`src/rtl/mem_access_controller.sv`:
```
// Sequences a 32-bit MEM-stage access onto a 16-bit async SRAM as two half-word
// phases (low then high), stalling the pipeline through `ready` until done.
module mem_access_controller #(
    parameter int unsigned BASE_ADDR   = 1024,
    parameter int unsigned WAIT_CYCLES = 2,
    parameter int unsigned SRAM_ADDR_W = 18
) (
    input  logic                   clk,
    input  logic                   rst,
    input  logic                   rd_en,
    input  logic                   wr_en,
    input  logic [31:0]            address,
    input  logic [31:0]            wdata,
    output logic [31:0]            rdata,
    output logic                   ready,
    output logic [SRAM_ADDR_W-1:0] sram_addr,
    output logic [15:0]            sram_dq_out,
    output logic                   sram_dq_oe,
    input  logic [15:0]            sram_dq_in,
    output logic                   sram_we_n
);

    // state | meaning
    // IDLE  | waiting for rd_en/wr_en; ready follows the absence of a request
    // LOW   | half-word phase for data bits [15:0], W+1 cycles
    // HIGH  | half-word phase for data bits [31:16], W+1 cycles
    // DONE  | one cycle with ready = 1 while the pipeline advances
    typedef enum logic [1:0] {IDLE, LOW, HIGH, DONE} state_t;

    localparam logic [3:0] W = WAIT_CYCLES[3:0];

    state_t                 state_q, state_n;
    logic [3:0]             cnt_q, cnt_n;
    logic                   is_wr_q;
    logic [SRAM_ADDR_W-2:0] off_q;
    logic [15:0]            wdata_hi_q;

    logic                   req;
    logic                   latch;
    logic                   cap_lo, cap_hi;
    logic [31:0]            addr_diff;
    logic [SRAM_ADDR_W-2:0] off_in;
    logic [SRAM_ADDR_W-1:0] addr_n;
    logic [15:0]            dq_out_n;
    logic                   oe_n;
    logic                   we_n_n;
    logic                   unused_addr_bits;

    assign req       = rd_en | wr_en;
    assign addr_diff = address - BASE_ADDR;
    // Only the bits that survive truncation to the SRAM half-word address are kept.
    assign off_in    = addr_diff[SRAM_ADDR_W:2];
    assign unused_addr_bits = ^{addr_diff[31:SRAM_ADDR_W+1], addr_diff[1:0]};

    always_comb begin
        state_n  = state_q;
        cnt_n    = cnt_q;
        latch    = 1'b0;
        cap_lo   = 1'b0;
        cap_hi   = 1'b0;
        ready    = 1'b0;
        addr_n   = sram_addr;
        dq_out_n = sram_dq_out;
        oe_n     = sram_dq_oe;
        we_n_n   = sram_we_n;
        case (state_q)
            IDLE: begin
                ready = ~req;
                if (req) begin
                    state_n = LOW;
                    cnt_n   = 4'd0;
                    latch   = 1'b1;
                    addr_n  = {off_in, 1'b0};
                    if (wr_en) dq_out_n = wdata[15:0];
                    oe_n    = wr_en;
                    we_n_n  = ~wr_en;
                end
            end
            LOW, HIGH: begin
                if (cnt_q == W) begin
                    cnt_n = 4'd0;
                    if (state_q == LOW) begin
                        state_n = HIGH;
                        cap_lo  = ~is_wr_q;
                        addr_n  = {off_q, 1'b1};
                        if (is_wr_q) dq_out_n = wdata_hi_q;
                        oe_n    = is_wr_q;
                        we_n_n  = ~is_wr_q;
                    end else begin
                        state_n = DONE;
                        cap_hi  = ~is_wr_q;
                        oe_n    = 1'b0;
                        we_n_n  = 1'b1;
                    end
                end else begin
                    cnt_n  = cnt_q + 4'd1;
                    // Strobe rises one cycle before the phase ends so data holds past WE#.
                    we_n_n = ~(is_wr_q && (cnt_n < W));
                end
            end
            DONE: begin
                ready   = 1'b1;
                state_n = IDLE;
            end
            default: state_n = IDLE;
        endcase
    end

    always_ff @(posedge clk or negedge rst) begin
        if (!rst) begin
            state_q     <= IDLE;
            cnt_q       <= 4'd0;
            is_wr_q     <= 1'b0;
            off_q       <= '0;
            wdata_hi_q  <= 16'd0;
            rdata       <= 32'd0;
            sram_addr   <= '0;
            sram_dq_out <= 16'd0;
            sram_dq_oe  <= 1'b0;
            sram_we_n   <= 1'b1;
        end else begin
            state_q     <= state_n;
            cnt_q       <= cnt_n;
            sram_addr   <= addr_n;
            sram_dq_out <= dq_out_n;
            sram_dq_oe  <= oe_n;
            sram_we_n   <= we_n_n;
            if (latch) begin
                is_wr_q    <= wr_en;
                off_q      <= off_in;
                wdata_hi_q <= wdata[31:16];
            end
            if (cap_lo) rdata[15:0]  <= sram_dq_in;
            if (cap_hi) rdata[31:16] <= sram_dq_in;
        end
    end

endmodule

```
`config.mk`:
```
export PLATFORM = asap7
export DESIGN_NAME = mem_access_controller
export DESIGN_NICKNAME = d
export VERILOG_FILES = /design/src/rtl/mem_access_controller.sv
export SDC_FILE = /design/constraint.sdc
export NUM_CORES = 1
export LEC_CHECK = 0
export ABC_AREA = 1
export BUFFER_PORTS_ARGS = -buffer_cell BUFx2_ASAP7_75t_R
export CAP_MARGIN = 20
export CORE_MARGIN = 1.2
export CORE_UTILIZATION = 55
export CORNER = WC
export DETAILED_ROUTE_END_ITERATION = 10
export GPL_ROUTABILITY_DRIVEN = 1
export PLACE_DENSITY = 0.82
export REMOVE_ABC_BUFFERS = 1
export SLEW_MARGIN = 20
export SYNTH_ARGS = -nofsm -noshare
export SYNTH_HDL_FRONTEND = slang
export SYNTH_SLANG_ARGS = --single-unit
```
`constraint.sdc`:
```
# times in ps, capacitances in fF
create_clock -name clk -period 552 [get_ports clk]
set_input_delay 0 -clock clk [delete_from_list [all_inputs] [get_ports clk]]
set_output_delay 0 -clock clk [all_outputs]
set_load 0.5 [all_outputs]
```
# Yosys cells after proc, flatten, opt, wreduce, memory -nomap -nowiden
# Index checks and enable logic that the tools add are counted.
# word_totals
wordCells,71
latch_bits,0
rom_bits,0
regBits,108
mem_count,0
ramBits,0
# classes
n_mul,0
reduce_logical,9
shifts,0
mux,34
magnitude_cmp,1
n_eq_ne,9
add_sub_neg,2
bitwise,5
n_div,0
# op_table
operator,count
two-way mux 16 bit,5
two-way mux 18 bit,3
one-hot mux 18 bit (2 select lines),1
one-hot mux 16 bit (2 select lines),1
subtractor 19 x 11 -> 19 bit (second input constant),1
two-way mux 1 bit,15
inequality test 2 bit (second input constant),5
two-way mux 4 bit,2
one-hot mux 4 bit (2 select lines),1
one-hot mux 1 bit (2 select lines),3
one-hot mux 2 bit (3 select lines),1
AND reduction 6 bit,1
adder 4 x 1 -> 4 bit (second input constant),1
== test 2 bit (second input constant),2
== test 4 x 2 -> 1 bit (second input constant),1
less-than comparator 4 x 2 -> 1 bit (second input constant),1
two-way mux 2 bit,2
NOT 1 bit,4
AND reduction 2 bit,2
AND reduction 4 bit,1
AND reduction 3 bit,1
== test 2 x 1 -> 1 bit (second input constant),1
zero test 2 bit,1
nonzero test 2 bit,1
other kinds (3),3

# Longest topological paths before layout
# Gate-level depths: netlist of the first run.
# depth
word_depth,6
ltp_mapped,10
mapped_depth_nobuf,8

# Worst setup path before layout of the first run
# OpenSTA, ideal clock, no wires.
# synth_timing
kind,flip-flop to flip-flop
from,reg state_q[1]
to,reg sram_dq_out[10]
path_buffers,3
arrival_time_ps,382.4
setup_slack_ps,133.1
path_stages_with_launch,9
cell_sequence,DFFASRHQNx1 AND2x2 NAND2x1 OAI21x1 BUFx6f AO21x1 BUFx6f BUFx12f OAI21x1
# synth_between
elab_chain_len,4
word_cells_on_any_way,12
classes_between,eq/ne: 7; mux: 1; reduce/logical: 4
# synth_rtl
item,line_no,text
start: declaration,32,"state_t state_q, state_n;"
start signal: assignment,122,state_q <= state_n;
== test 2 x 1 -> 1 bit or == test 2 bit (tied branches),"66, 82",
OR reduction 2 bit,66,case (state_q)
inequality test 2 bit (no line) or nonzero test 2 bit (tied branches),--,
AND reduction 6 bit (no line),--,
end signal: assignment,125,sram_dq_out <= dq_out_n;
end: declaration,17,"output logic [15:0] sram_dq_out,"
# Several ways; a longest one is shown, not always the timed one.
# A chain may end at the register's enable or synchronous reset.

# Worst setup path in the final report of the first run
# layout_timing
from,reg state_q[1]
to,reg sram_dq_out[14]
# The elaborated chain is that of the path after synthesis.

==> results of run 1 <==
[cell usage after synthesis (all sizes together)]
master and n:
OA21 20, AOI21 19, AO21 79, OAI22 2, DFFASRHQN 108, XOR2 8
OR3 3, INV 88, NAND3 1, AND2 7, BUF 31, TIEHI 1
NOR3 1, NOR2 104, AO22 1, NAND2 36, AND3 3, XNOR2 3
OAI21 41
[registers in the layout, summed over array words and instances (netlist names)]
register	count
cnt_q	4
is_wr_q	1
off_q	17
rdata	32
sram_addr	18
sram_dq_oe	1
sram_dq_out	16
sram_we_n	1
state_q	2
wdata_hi_q	16
[timing repair]
item / 4_1_cts / 5_1_grt
hold buffers: 179 / 37
endpoints found under the hold margin: 160 / 25
setup buffers: 0 / 0
[layer usage]
metal | wire length (um) | vias up | GRT usage, %
M2 | 628 | 3586 | 23.37
M4 | 212 | 85 | 2.725
M3 | 985 | 542 | 22.96
M6 | 0 | 0 | 0
M5 | 95 | 0 | 3.825
M1 | - | 2518 | -
M7 | 0 | - | 0
[layout make-up]
class | count | area (um2) | share of cell area (%)
Multi-Input combinational cell | 328 | 31.97 | 28.36
Tap cell | 88 | 2.566 | 2.276
Inverter | 88 | 3.878 | 3.440
Sequential cell | 108 | 40.94 | 36.31
Clock buffer | 14 | 1.487 | 1.319
Timing Repair Buffer | 365 | 27.09 | 24.03
Tie cell | 108 | 4.724 | 4.190
Clock inverter | 1 | 0.08748 | 0.07759
[cell families (layout without fill, tap and decap cells)]
family                 count (synthesis)  in the layout  synth area share (%)
XOR/XNOR                              11             11                 2.226
flip-flops                           108            108                 51.23
other                                  1            108               0.05473
buffers and inverters                119            468                 8.703
AND/OR/NAND/NOR                      155            155                 17.30
AO/OA/AOI/OAI                        162            162                 20.49
[power breakdown]
group	switching, W	internal [W]
combinational	0.000345	0.000313
sequential	0.0000571	0.000318
clock	0.0000553	0.0000374
[path summary, 6_finish.rpt]
| path | from | endpoint | slack [ps] | depth (start not counted) |
|---|---|---|---|---|
| hold reg to reg | sram_addr[0] | sram_addr[0] | 86 | 1 |
| setup reg to reg | state_q[1] | sram_dq_out[14] | 43 | 7 |
| min in group asynchronous | rst | sram_we_n | 9 | 6 |
| setup / recovery | state_q[1] | sram_dq_out[14] | 43 | 7 |
| max in group asynchronous | rst | sram_dq_out[12] | 450 | 6 |
| hold / removal | wdata[1] | sram_dq_out[1] | 4 | 6 |
[tightest hold or removal path, stage by stage]
cell,delay [ps]
BUFx2,23
BUFx2,27
BUFx2,29
NOR2x1,15
AO21x1,23
OAI21x1,13
[metrics by stage]
step,std cells,hold WS [ps]
6_report,1100,3.558
3_5_place_dp,869,36.73
3_3_place_gp,869,36.34
5_1_grt,1100,0.8211
2_1_floorplan,632,-42.84
4_1_cts,1063,-52.66
[layout by cell type, fill, tap and decap left out, drive strengths merged, types with 19 or more instances in the layout]
master     synthesis  final
INV               88     89
NAND2             36     36
BUF               31    379
NOR2             104    104
AO21              79     79
OA21              20     20
DFFASRHQN        108    108
AOI21             19     19
OAI21             41     41
TIEHI              1    108
==> key figures, run 1 <==
Power
  – Leakage: 1026 nW
  – VDD IR max: 3.672 mV
  – Power density cells: 9999 nW/um2
  – Power, Total: 0.001127 W

Worst setup path
  – Crit Path Category: register to register
  – Kind of cell adding the most delay to the critical path: buffers and inverters
  – Crit-path max FO: 32
  – Crit path capture type: register
  – Worst setup SP type: register
  – Critical Path Max Stage Delay: 135 ps
  – Worst Path Buf+Inv: 3
  – Worst EP arrival: 574 ps
  – Critical Path Slowest Stage Cell: DFFASRHQNx1
  – Crit path cell chain: XNOR2x1, INVx3, BUFx6f, NOR2x1, BUFx2, AO21x1, OAI21x1
  – Req. time, crit path: 617 ps

GRT
  – Grt ovf: 0
  – Vias in the first global route: 6389
  – GRT Total Usage: 10.82%
  – First-pass GRT wire length: 2977 um
  – Pin count of the biggest net entering global routing: 60

CTS
  – CTS sink cnt: 108
  – Clk root buf: BUFx4
  – Max clock buf depth: 2
  – Clock tree from TritonCTS: built
  – Total CTS buffers: 9
  – Reg clk slew, reported paths: 44 ps
  – Worst-skew pair later-pin latency: 96 ps
  – H-tree Lvls: 3

STA
  – Layout Skew: 6.779 ps
  – # setup viols final: 0
  – Rel. slew slack: 45.11%
  – Max-slew violations: 0
  – RSZ-0062 raised after global routing: no
  – Tmin final: 508.6 ps
  – Setup TNS: 0 ps
  – Max Freq: 1.966 GHz
  – Final hold vios: 0
  – Worst-margin pin slew: 175.7 ps
  – Final period utilization: 92.14%
  – Final worst slack: 43.36 ps

Route
  – Routed Antenna Nets: 0
  – Pre-Repair DR Iteration Count: 4
  – Total routed wirelength: 1921 um
  – Vias per cell: 6.119
  – DR DRC count: 0
  – DR WL/cell: 1.746 um
  – Vias: 6731
  – Drt initial violations: 196

Synthesis
  – Synth area leader: DFFASRHQNx1
  – Syn Area/Cell: 0.1437 um2
  – Post-Syn Instances: 556
  – Synth Register Bits: 108
  – Synth area leaders: DFFASRHQNx1 (51%), NOR2x1 (11%), AO21x1 (8.6%)
  – Mapped cell area: 79.91 um2
  – Synth top area share: 51.23%
  – Yosys Warn Count: 1
  – Register area share after synthesis: 51.23%
  – Synth unique cells: 25

Final layout
  – Ant diodes: 0
  – Final-stage net count: 1092
  – Area growth syn-to-layout: 41.09%
  – Fillers: 614
  – Cell area after layout: 112.7 um2
  – Share of cells above drive strength 1: 41.50%
  – Final Util: 79.17%

Placed design
  – DP Worst Slack: 54.54 ps
  – GP Congestion: 0.5575
  – Placed cell area: 95.32 um2
  – DP Wirelength: 1127 um
  – # port buffers: 137

Floorplan
  – Die area: 208.9 um2
  – # rows: 44
  – Area of the core: 142.4 um2
  – Die height: 14.45 um
  – I/O pin count: 153
  – Die Span X: 14.45 um
  – Initial Util: 56.11%

Min path
  – Min-Delay Path Class: input pin to register

Status
  – Status: finished clean

Run
  – Max-cap violations: 0
No activity file was read; power rests on OpenSTA's default activity.
==> run 2: changes to the inputs <==
--- a/config.mk
+++ b/config.mk
@@ -13,9 +13,10 @@
 export CORNER = WC
 export DETAILED_ROUTE_END_ITERATION = 10
 export GPL_ROUTABILITY_DRIVEN = 1
+export HOLD_SLACK_MARGIN = 15.0
 export PLACE_DENSITY = 0.82
 export REMOVE_ABC_BUFFERS = 1
-export SLEW_MARGIN = 20
+export SLEW_MARGIN = 30
 export SYNTH_ARGS = -nofsm -noshare
 export SYNTH_HDL_FRONTEND = slang
 export SYNTH_SLANG_ARGS = --single-unit
==> constraint.sdc (replaced) <==
# times in ps, capacitances in fF
create_clock -name clk -period 552 [get_ports clk]
set_input_delay 0 -clock clk [delete_from_list [all_inputs] [get_ports clk]]
set_output_delay 0 -clock clk [all_outputs]
set_load 10 [all_outputs]
==> run 2 against run 1 <==
  * Core utilization is 2.5 points higher
  * Die area stayed put
  * Sequential power hardly changed
  * Clock power is 1% higher
  * Highest routed layer unchanged
  * Count of clock-buffer cells in the layout stayed put
  * First-iteration DRC count is 6.1% lower
  * Critical path depth is 1 lower
==> key figures, run 2 (same netlist as run 1, synthesis figures left out) <==
Floorplan
  – # rows: 44 (unchanged)
  – Die area: 208.9 um2 (unchanged)
  – Die height: 14.45 um (unchanged)
  – Initial Util: 56.11% (unchanged)
  – I/O pin count: 153 (unchanged)
  – Area of the core: 142.4 um2 (unchanged)
  – Die Span X: 14.45 um (unchanged)

Worst setup path
  – Crit-path max FO: 22 (-31%)
  – R2r endpoint: sram_addr[10]
  – Req. time, crit path: 623 ps (+6 ps)
  – Reg2reg start: state_q[1]
  – Reg2Reg Depth: 6 (-1)
  – Crit path capture type: register
  – Crit Path Category: register to register
  – Critical Path Slowest Stage Cell: DFFASRHQNx1
  – Worst EP arrival: 577 ps (+4 ps)
  – R2R setup slack: 45 ps (+2 ps)
  – Critical Path Max Stage Delay: 135 ps (about the same)
  – Crit path cell chain: XNOR2x1, OAI21x1, NOR2x2, BUFx6f, NAND2x1, OA21x2
  – CP startpoint: state_q[1]
  – Worst setup endpoint: sram_addr[10]
  – Worst setup SP type: register

CTS
  – Clock tree from TritonCTS: built
  – Clk root buf: BUFx4
  – CTS sink cnt: 108 (unchanged)
  – Reg clk slew, reported paths: 44 ps (about the same)
  – H-tree Lvls: 3 (unchanged)
  – Worst-skew pair later-pin latency: 97 ps (about the same)
  – Max clock buf depth: 2 (unchanged)
  – Total CTS buffers: 9 (unchanged)

Route
  – Drt initial violations: 184 (-6.1%)
  – Pre-Repair DR Iteration Count: 4 (unchanged)
  – Routed Antenna Nets: 0 (unchanged)
  – Vias per cell: 6.183 (+1.0%)
  – Total routed wirelength: 2083 um (+8.4%)
  – Vias: 7104 (+5.5%)
  – DR WL/cell: 1.813 um (+3.8%)
  – DR DRC count: 0 (unchanged)

STA
  – # setup viols final: 0 (unchanged)
  – Rel. slew slack: 44.20% (-0.90 points)
  – Final worst slack: 45.29 ps (+1.928 ps)
  – Final hold vios: 0 (unchanged)
  – Max-slew violations: 0 (unchanged)
  – Final hold slack: 19.82 ps (+16.27 ps)
  – Worst-margin pin slew: 178.5 ps (+2.884 ps)
  – RSZ-0062 raised after global routing: no
  – Max Freq: 1.974 GHz (+0.38%)
  – Tmin final: 506.7 ps (-1.928 ps)
  – Layout Skew: 7.303 ps (+0.5239 ps)
  – Final period utilization: 91.80% (-0.35 points)

GRT
  – Pin count of the biggest net entering global routing: 53 (-12%)
  – Grt M4 use: 2.969% (+0.24 points)
  – GRT Total Usage: 10.84% (+0.013 points)
  – Grt ovf: 0 (unchanged)
  – Gr busiest metal: M3
  – Grt M3 use: 23.28% (+0.32 points)
  – First-pass GRT wire length: 2974 um (-0.10%)
  – M2 usage: 22.86% (-0.52 points)
  – Vias in the first global route: 6359 (-0.47%)

Power
  – VDD IR max: 3.860 mV (+5.1%)
  – Leakage: 1074 nW (+4.7%)
  – Net Switching: 0.0006876 W (+50%)
  – Internal power: 0.0006787 W (+1.5%)
  – Comb pwr share: 65.6% (+7.1 points)
  – Seq pwr share: 27.6% (-5.7 points)
  – Clock power frac: 6.8% (-1.4 points)
  – Sw frac: 50.29% (+9.7 points)
  – Power density cells: 11760 nW/um2 (+18%)
  – Power, Total: 0.001367 W (+21%)

Placed design
  – GP Congestion: 0.5575 (unchanged)
  – DP Wirelength: 1127 um (unchanged)
  – # port buffers: 137 (unchanged)
  – DP Worst Slack: 54.54 ps (unchanged)
  – Placed cell area: 95.32 um2 (unchanged)
  – DP Cell Count: 869 (unchanged)

Final layout
  – Share of cells above drive strength 1: 44.20% (+2.7 points)
  – Area growth syn-to-layout: 45.56%
  – Largest Register: rdata
  – Final-stage net count: 1141 (+4.5%)
  – Commonest non-fill, non-tap cell in the layout: BUFx2
  – Finished Layout Cells: 1149 (+4.5%)
  – Cell area after layout: 116.3 um2 (+3.2%)
  – Top Registers: rdata (32), sram_addr (18), off_q (17)
  – Ant diodes: 0 (unchanged)
  – Most frequent cells in the layout: BUFx2 (407), DFFASRHQNx1 (108), TIEHIx1 (108)
  – Flip-flop count of the largest register after layout: 32 (unchanged)

Status
  – Status: finished clean

Run
  – Max-cap violations: 0 (unchanged)

Min path
  – Min-Delay Path Class: input pin to register
## run 2: metal layers
metal	wire, um	share of wire, %
M5	107	5.1
M3	1103	53
M4	240	12
M6	0	0
M7	0	0
M2	632	30
## run 2: power by group through the flow
stage	Sequential [W]	Combinational [W]	Clock (W)
floorplan	0.000373	0.000675	0
global placement	0.000377	0.000791	0
detailed placement	0.000379	0.000801	0
CTS	0.000374	0.000860	0.0000933
global route	0.000381	0.000930	0.0000990
finish	0.000377	0.000897	0.0000936
## run 2: metrics by stage
step,utilization [%],TNS [ps]
2_1_floorplan,-,-8112
3_3_place_gp,66.93,0
3_5_place_dp,66.93,0
4_1_cts,77.22,0
5_1_grt,81.67,0
6_report,81.67,0
## run 2: critical path: cells and delay by family (launching register included)
| kind | cells | cell delay (ps) |
|---|---|---|
| AND/OR/NAND/NOR | 2 | 89 |
| buffers and inverters | 1 | 62 |
| XOR/XNOR | 1 | 90 |
| flip-flops | 1 | 135 |
| AO/OA/AOI/OAI | 2 | 97 |
## run 2: repair_timing
| item | in CTS | in global routing |
|---|---|---|
| setup buffers | 0 | 0 |
| endpoints found under the hold margin | 161 | 62 |
| hold buffers | 178 | 87 |
## run 2: worst min-delay path by stage
| stage | depth (start not counted) | endpoint | from |
|---|---|---|---|
| final | 6 | sram_addr[9] | address[10] |
| after global routing | 7 | sram_dq_out[6] | wdata[6] |
| after CTS | 4 | sram_dq_out[6] | wdata[6] |
| after detailed placement | 2 | wdata_hi_q[0] | wdata[16] |
| after global placement | 2 | wdata_hi_q[0] | wdata[16] |
| after floorplan | 0 | sram_we_n | rst |
## run 2: layout make-up
class,count,area [um2]
repair buffers,414,30.66
clock inverters,1,0.08748
multi-input cells,328,31.97
clock buffers,14,1.487
inverters,88,3.878
tie cells,108,4.724
well taps,88,2.566
flip-flops and latches,108,40.94
fillers,566,26.10
==> run 3: changes to the inputs <==
--- a/config.mk
+++ b/config.mk
@@ -8,13 +8,15 @@
 export ABC_AREA = 1
 export BUFFER_PORTS_ARGS = -buffer_cell BUFx2_ASAP7_75t_R
 export CAP_MARGIN = 20
+export CELL_PAD_IN_SITES_DETAIL_PLACEMENT = 1
+export CELL_PAD_IN_SITES_GLOBAL_PLACEMENT = 2
 export CORE_MARGIN = 1.2
-export CORE_UTILIZATION = 55
+export CORE_UTILIZATION = 36
 export CORNER = WC
 export DETAILED_ROUTE_END_ITERATION = 10
 export GPL_ROUTABILITY_DRIVEN = 1
 export HOLD_SLACK_MARGIN = 15.0
-export PLACE_DENSITY = 0.82
+export PLACE_DENSITY_LB_ADDON = 0.1
 export REMOVE_ABC_BUFFERS = 1
 export SLEW_MARGIN = 30
 export SYNTH_ARGS = -nofsm -noshare
==> run 3 against run 2 <==
  * Worst setup slack worse by 15 ps
  * Final cell count up 3.1%
  * Combinational power rose by 1%
  * Flip-flop and latch count did not move
  * Largest cell class unchanged
==> key figures, run 3 (same netlist as run 1, synthesis figures left out) <==
CTS
  – Max clock buf depth: 2 (unchanged)
  – Reg clk slew, reported paths: 52 ps (+7 ps)
  – Clk root buf: BUFx4
  – Total CTS buffers: 9 (unchanged)
  – Setup repair bufs after CTS: 0 (unchanged)
  – CTS sink cnt: 108 (unchanged)
  – Worst-skew pair later-pin latency: 98 ps (about the same)
  – Clock tree from TritonCTS: built
  – Hold Buf Count CTS: 185 (+3.9%)
  – H-tree Lvls: 3 (unchanged)

Worst setup path
  – Crit-path max FO: 20 (-9.1%)
  – Crit Path Category: register to register
  – Req. time, crit path: 618 ps (-4 ps)
  – Worst EP arrival: 588 ps (+11 ps)
  – Crit path capture type: register
  – Worst setup SP type: register

STA
  – Tmin final: 521.4 ps (+14.69 ps)
  – Max-slew violations: 0 (unchanged)
  – Worst-margin pin slew: 186.2 ps (+7.667 ps)
  – Rel. slew slack: 41.81% (-2.4 points)
  – Max Freq: 1.918 GHz (-2.8%)
  – Layout Skew: 7.751 ps (+0.4476 ps)
  – # setup viols final: 0 (unchanged)
  – RSZ-0062 raised after global routing: no
  – Final period utilization: 94.46% (+2.7 points)
  – Final hold slack: 17.46 ps (-2.358 ps)
  – Final hold vios: 0 (unchanged)

Power
  – VDD IR max: 3.238 mV (-16%)
  – Leakage: 1095 nW (+1.9%)
  – Power density cells: 11730 nW/um2 (-0.18%)
  – Comb pwr share: 65.6% (about the same)
  – Sw frac: 49.79% (-0.49 points)
  – Internal power: 0.0006955 W (+2.5%)
  – Seq pwr share: 27.0% (-0.6 points)
  – Net Switching: 0.0006908 W (+0.47%)
  – Clock power frac: 7.4% (+0.6 points)

Final layout
  – Cell area after layout: 118.2 um2 (+1.6%)
  – Most frequent cells in the layout: BUFx2 (421), DFFASRHQNx1 (108), TIEHIx1 (108)
  – Share of cells above drive strength 1: 45.03% (+0.83 points)
  – Area growth syn-to-layout: 47.95%
  – Final Util: 54.61% (-27 points)
  – Fillers: 1682 (+200%)
  – Commonest non-fill, non-tap cell in the layout: BUFx2
  – Largest Register: rdata
  – Top Registers: rdata (32), sram_addr (18), off_q (17)
  – Ant diodes: 0 (unchanged)
  – Flip-flop count of the largest register after layout: 32 (unchanged)
  – Final-stage net count: 1156 (+1.3%)

Route
  – Vias per cell: 5.593 (-9.5%)
  – DR DRC count: 0 (unchanged)
  – WL M3: 1072 um (-2.8%)
  – Drt initial violations: 99 (-46%)
  – DR WL/cell: 1.719 um (-5.2%)
  – Top layer in use: M5
  – Vias: 6628 (-6.7%)
  – M4 wire length: 130 um (-46%)
  – M2 WL: 752 um (+19%)
  – Routed Antenna Nets: 0 (unchanged)
  – Pre-Repair DR Iteration Count: 3 (-1)
  – Total routed wirelength: 2037 um (-2.2%)

Placed design
  – Placed cell area: 96.14 um2 (+0.86%)
  – # port buffers: 137 (unchanged)
  – GP Congestion: 0.5265 (-5.6%)
  – DP Wirelength: 1243 um (+10%)

GRT
  – First-pass GRT wire length: 3125 um (+5.1%)
  – Grt ovf: 0 (unchanged)
  – Vias in the first global route: 6560 (+3.2%)
  – Pin count of the biggest net entering global routing: 85 (+60%)
  – GRT Total Usage: 7.889% (-2.9 points)

Status
  – Status: finished clean

Floorplan
  – Area of the core: 216.5 um2 (+52%)
  – Die Span X: 17.30 um (+20%)
  – Initial Util: 36.91% (-19 points)
  – Die area: 299.3 um2 (+43%)
  – I/O pin count: 153 (unchanged)
  – # rows: 54 (+23%)
  – Die height: 17.30 um (+20%)

Run
  – Max-cap violations: 0 (unchanged)

Min path
  – Min-Delay Path Class: input pin to register
-- run 3: cell types whose count changed in the layout (fill, tap and decap cells not counted), sizes merged --
cell	change
BUF	+11
INV	+5
-- run 3: worst max-delay path: stages, from the launching register on --
cell,delay (ps)
DFFASRHQNx1,142
XNOR2x1,72
INVx3,75
BUFx2,66
NOR2x1,21
BUFx2,30
AO21x1,32
BUFx2,30
OAI21x1,17
-- run 3: power groups by stage --
stage	Clock (W)	Combinational [W]	Sequential, W
after floorplan	0	0.000675	0.000373
after global placement	0	0.000804	0.000379
after detailed placement	0	0.000812	0.000381
after CTS	0.000105	0.000883	0.000375
after global routing	0.000110	0.000954	0.000382
final	0.000102	0.000910	0.000375
-- run 3: worst paths after layout --
kind / slack, ps / to / cells after the start / from
worst max-delay path: 31 / sram_dq_out[15] / 8 / state_q[0]
worst min-delay path: 17 / sram_addr[17] / 7 / address[18]
worst max register to register: 31 / sram_dq_out[15] / 8 / state_q[0]
worst min register to register: 87 / sram_addr[0] / 1 / sram_addr[0]
max in group asynchronous: 406 / sram_we_n / 6 / rst
min in group asynchronous: 30 / is_wr_q / 6 / rst
-- run 3: cell type report --
class / instances / area (um2) / area share, %
timing repair buffer: 429 / 31.77 / 26.87
inverter: 88 / 3.878 / 3.280
clock buffer: 10 / 1.123 / 0.9496
clock inverter: 6 / 0.6707 / 0.5673
tie: 108 / 4.724 / 3.996
multi-input combinational: 328 / 31.97 / 27.04
sequential: 108 / 40.94 / 34.63
tap: 108 / 3.149 / 2.664
-- run 3: through the flow --
step,instances,TNS (ps),total power (W),setup slack [ps]
after floorplan,632,-8112,0.001049,-219.2
after global placement,892,0,0.001183,90.39
after detailed placement,892,0,0.001193,85.52
after CTS,1093,0,0.001362,34.17
after global routing,1185,0,0.001446,10.57
final,1185,0,0.001387,30.60
-- run 3: layer usage --
| metal | vias up | global-route usage [%] |
|---|---|---|
| M1 | 2646 | - |
| M2 | 3601 | 16.49 |
| M3 | 289 | 17.02 |
| M4 | 92 | 2.090 |
| M5 | 0 | 2.703 |
| M6 | 0 | 0 |
| M7 | - | 0 |
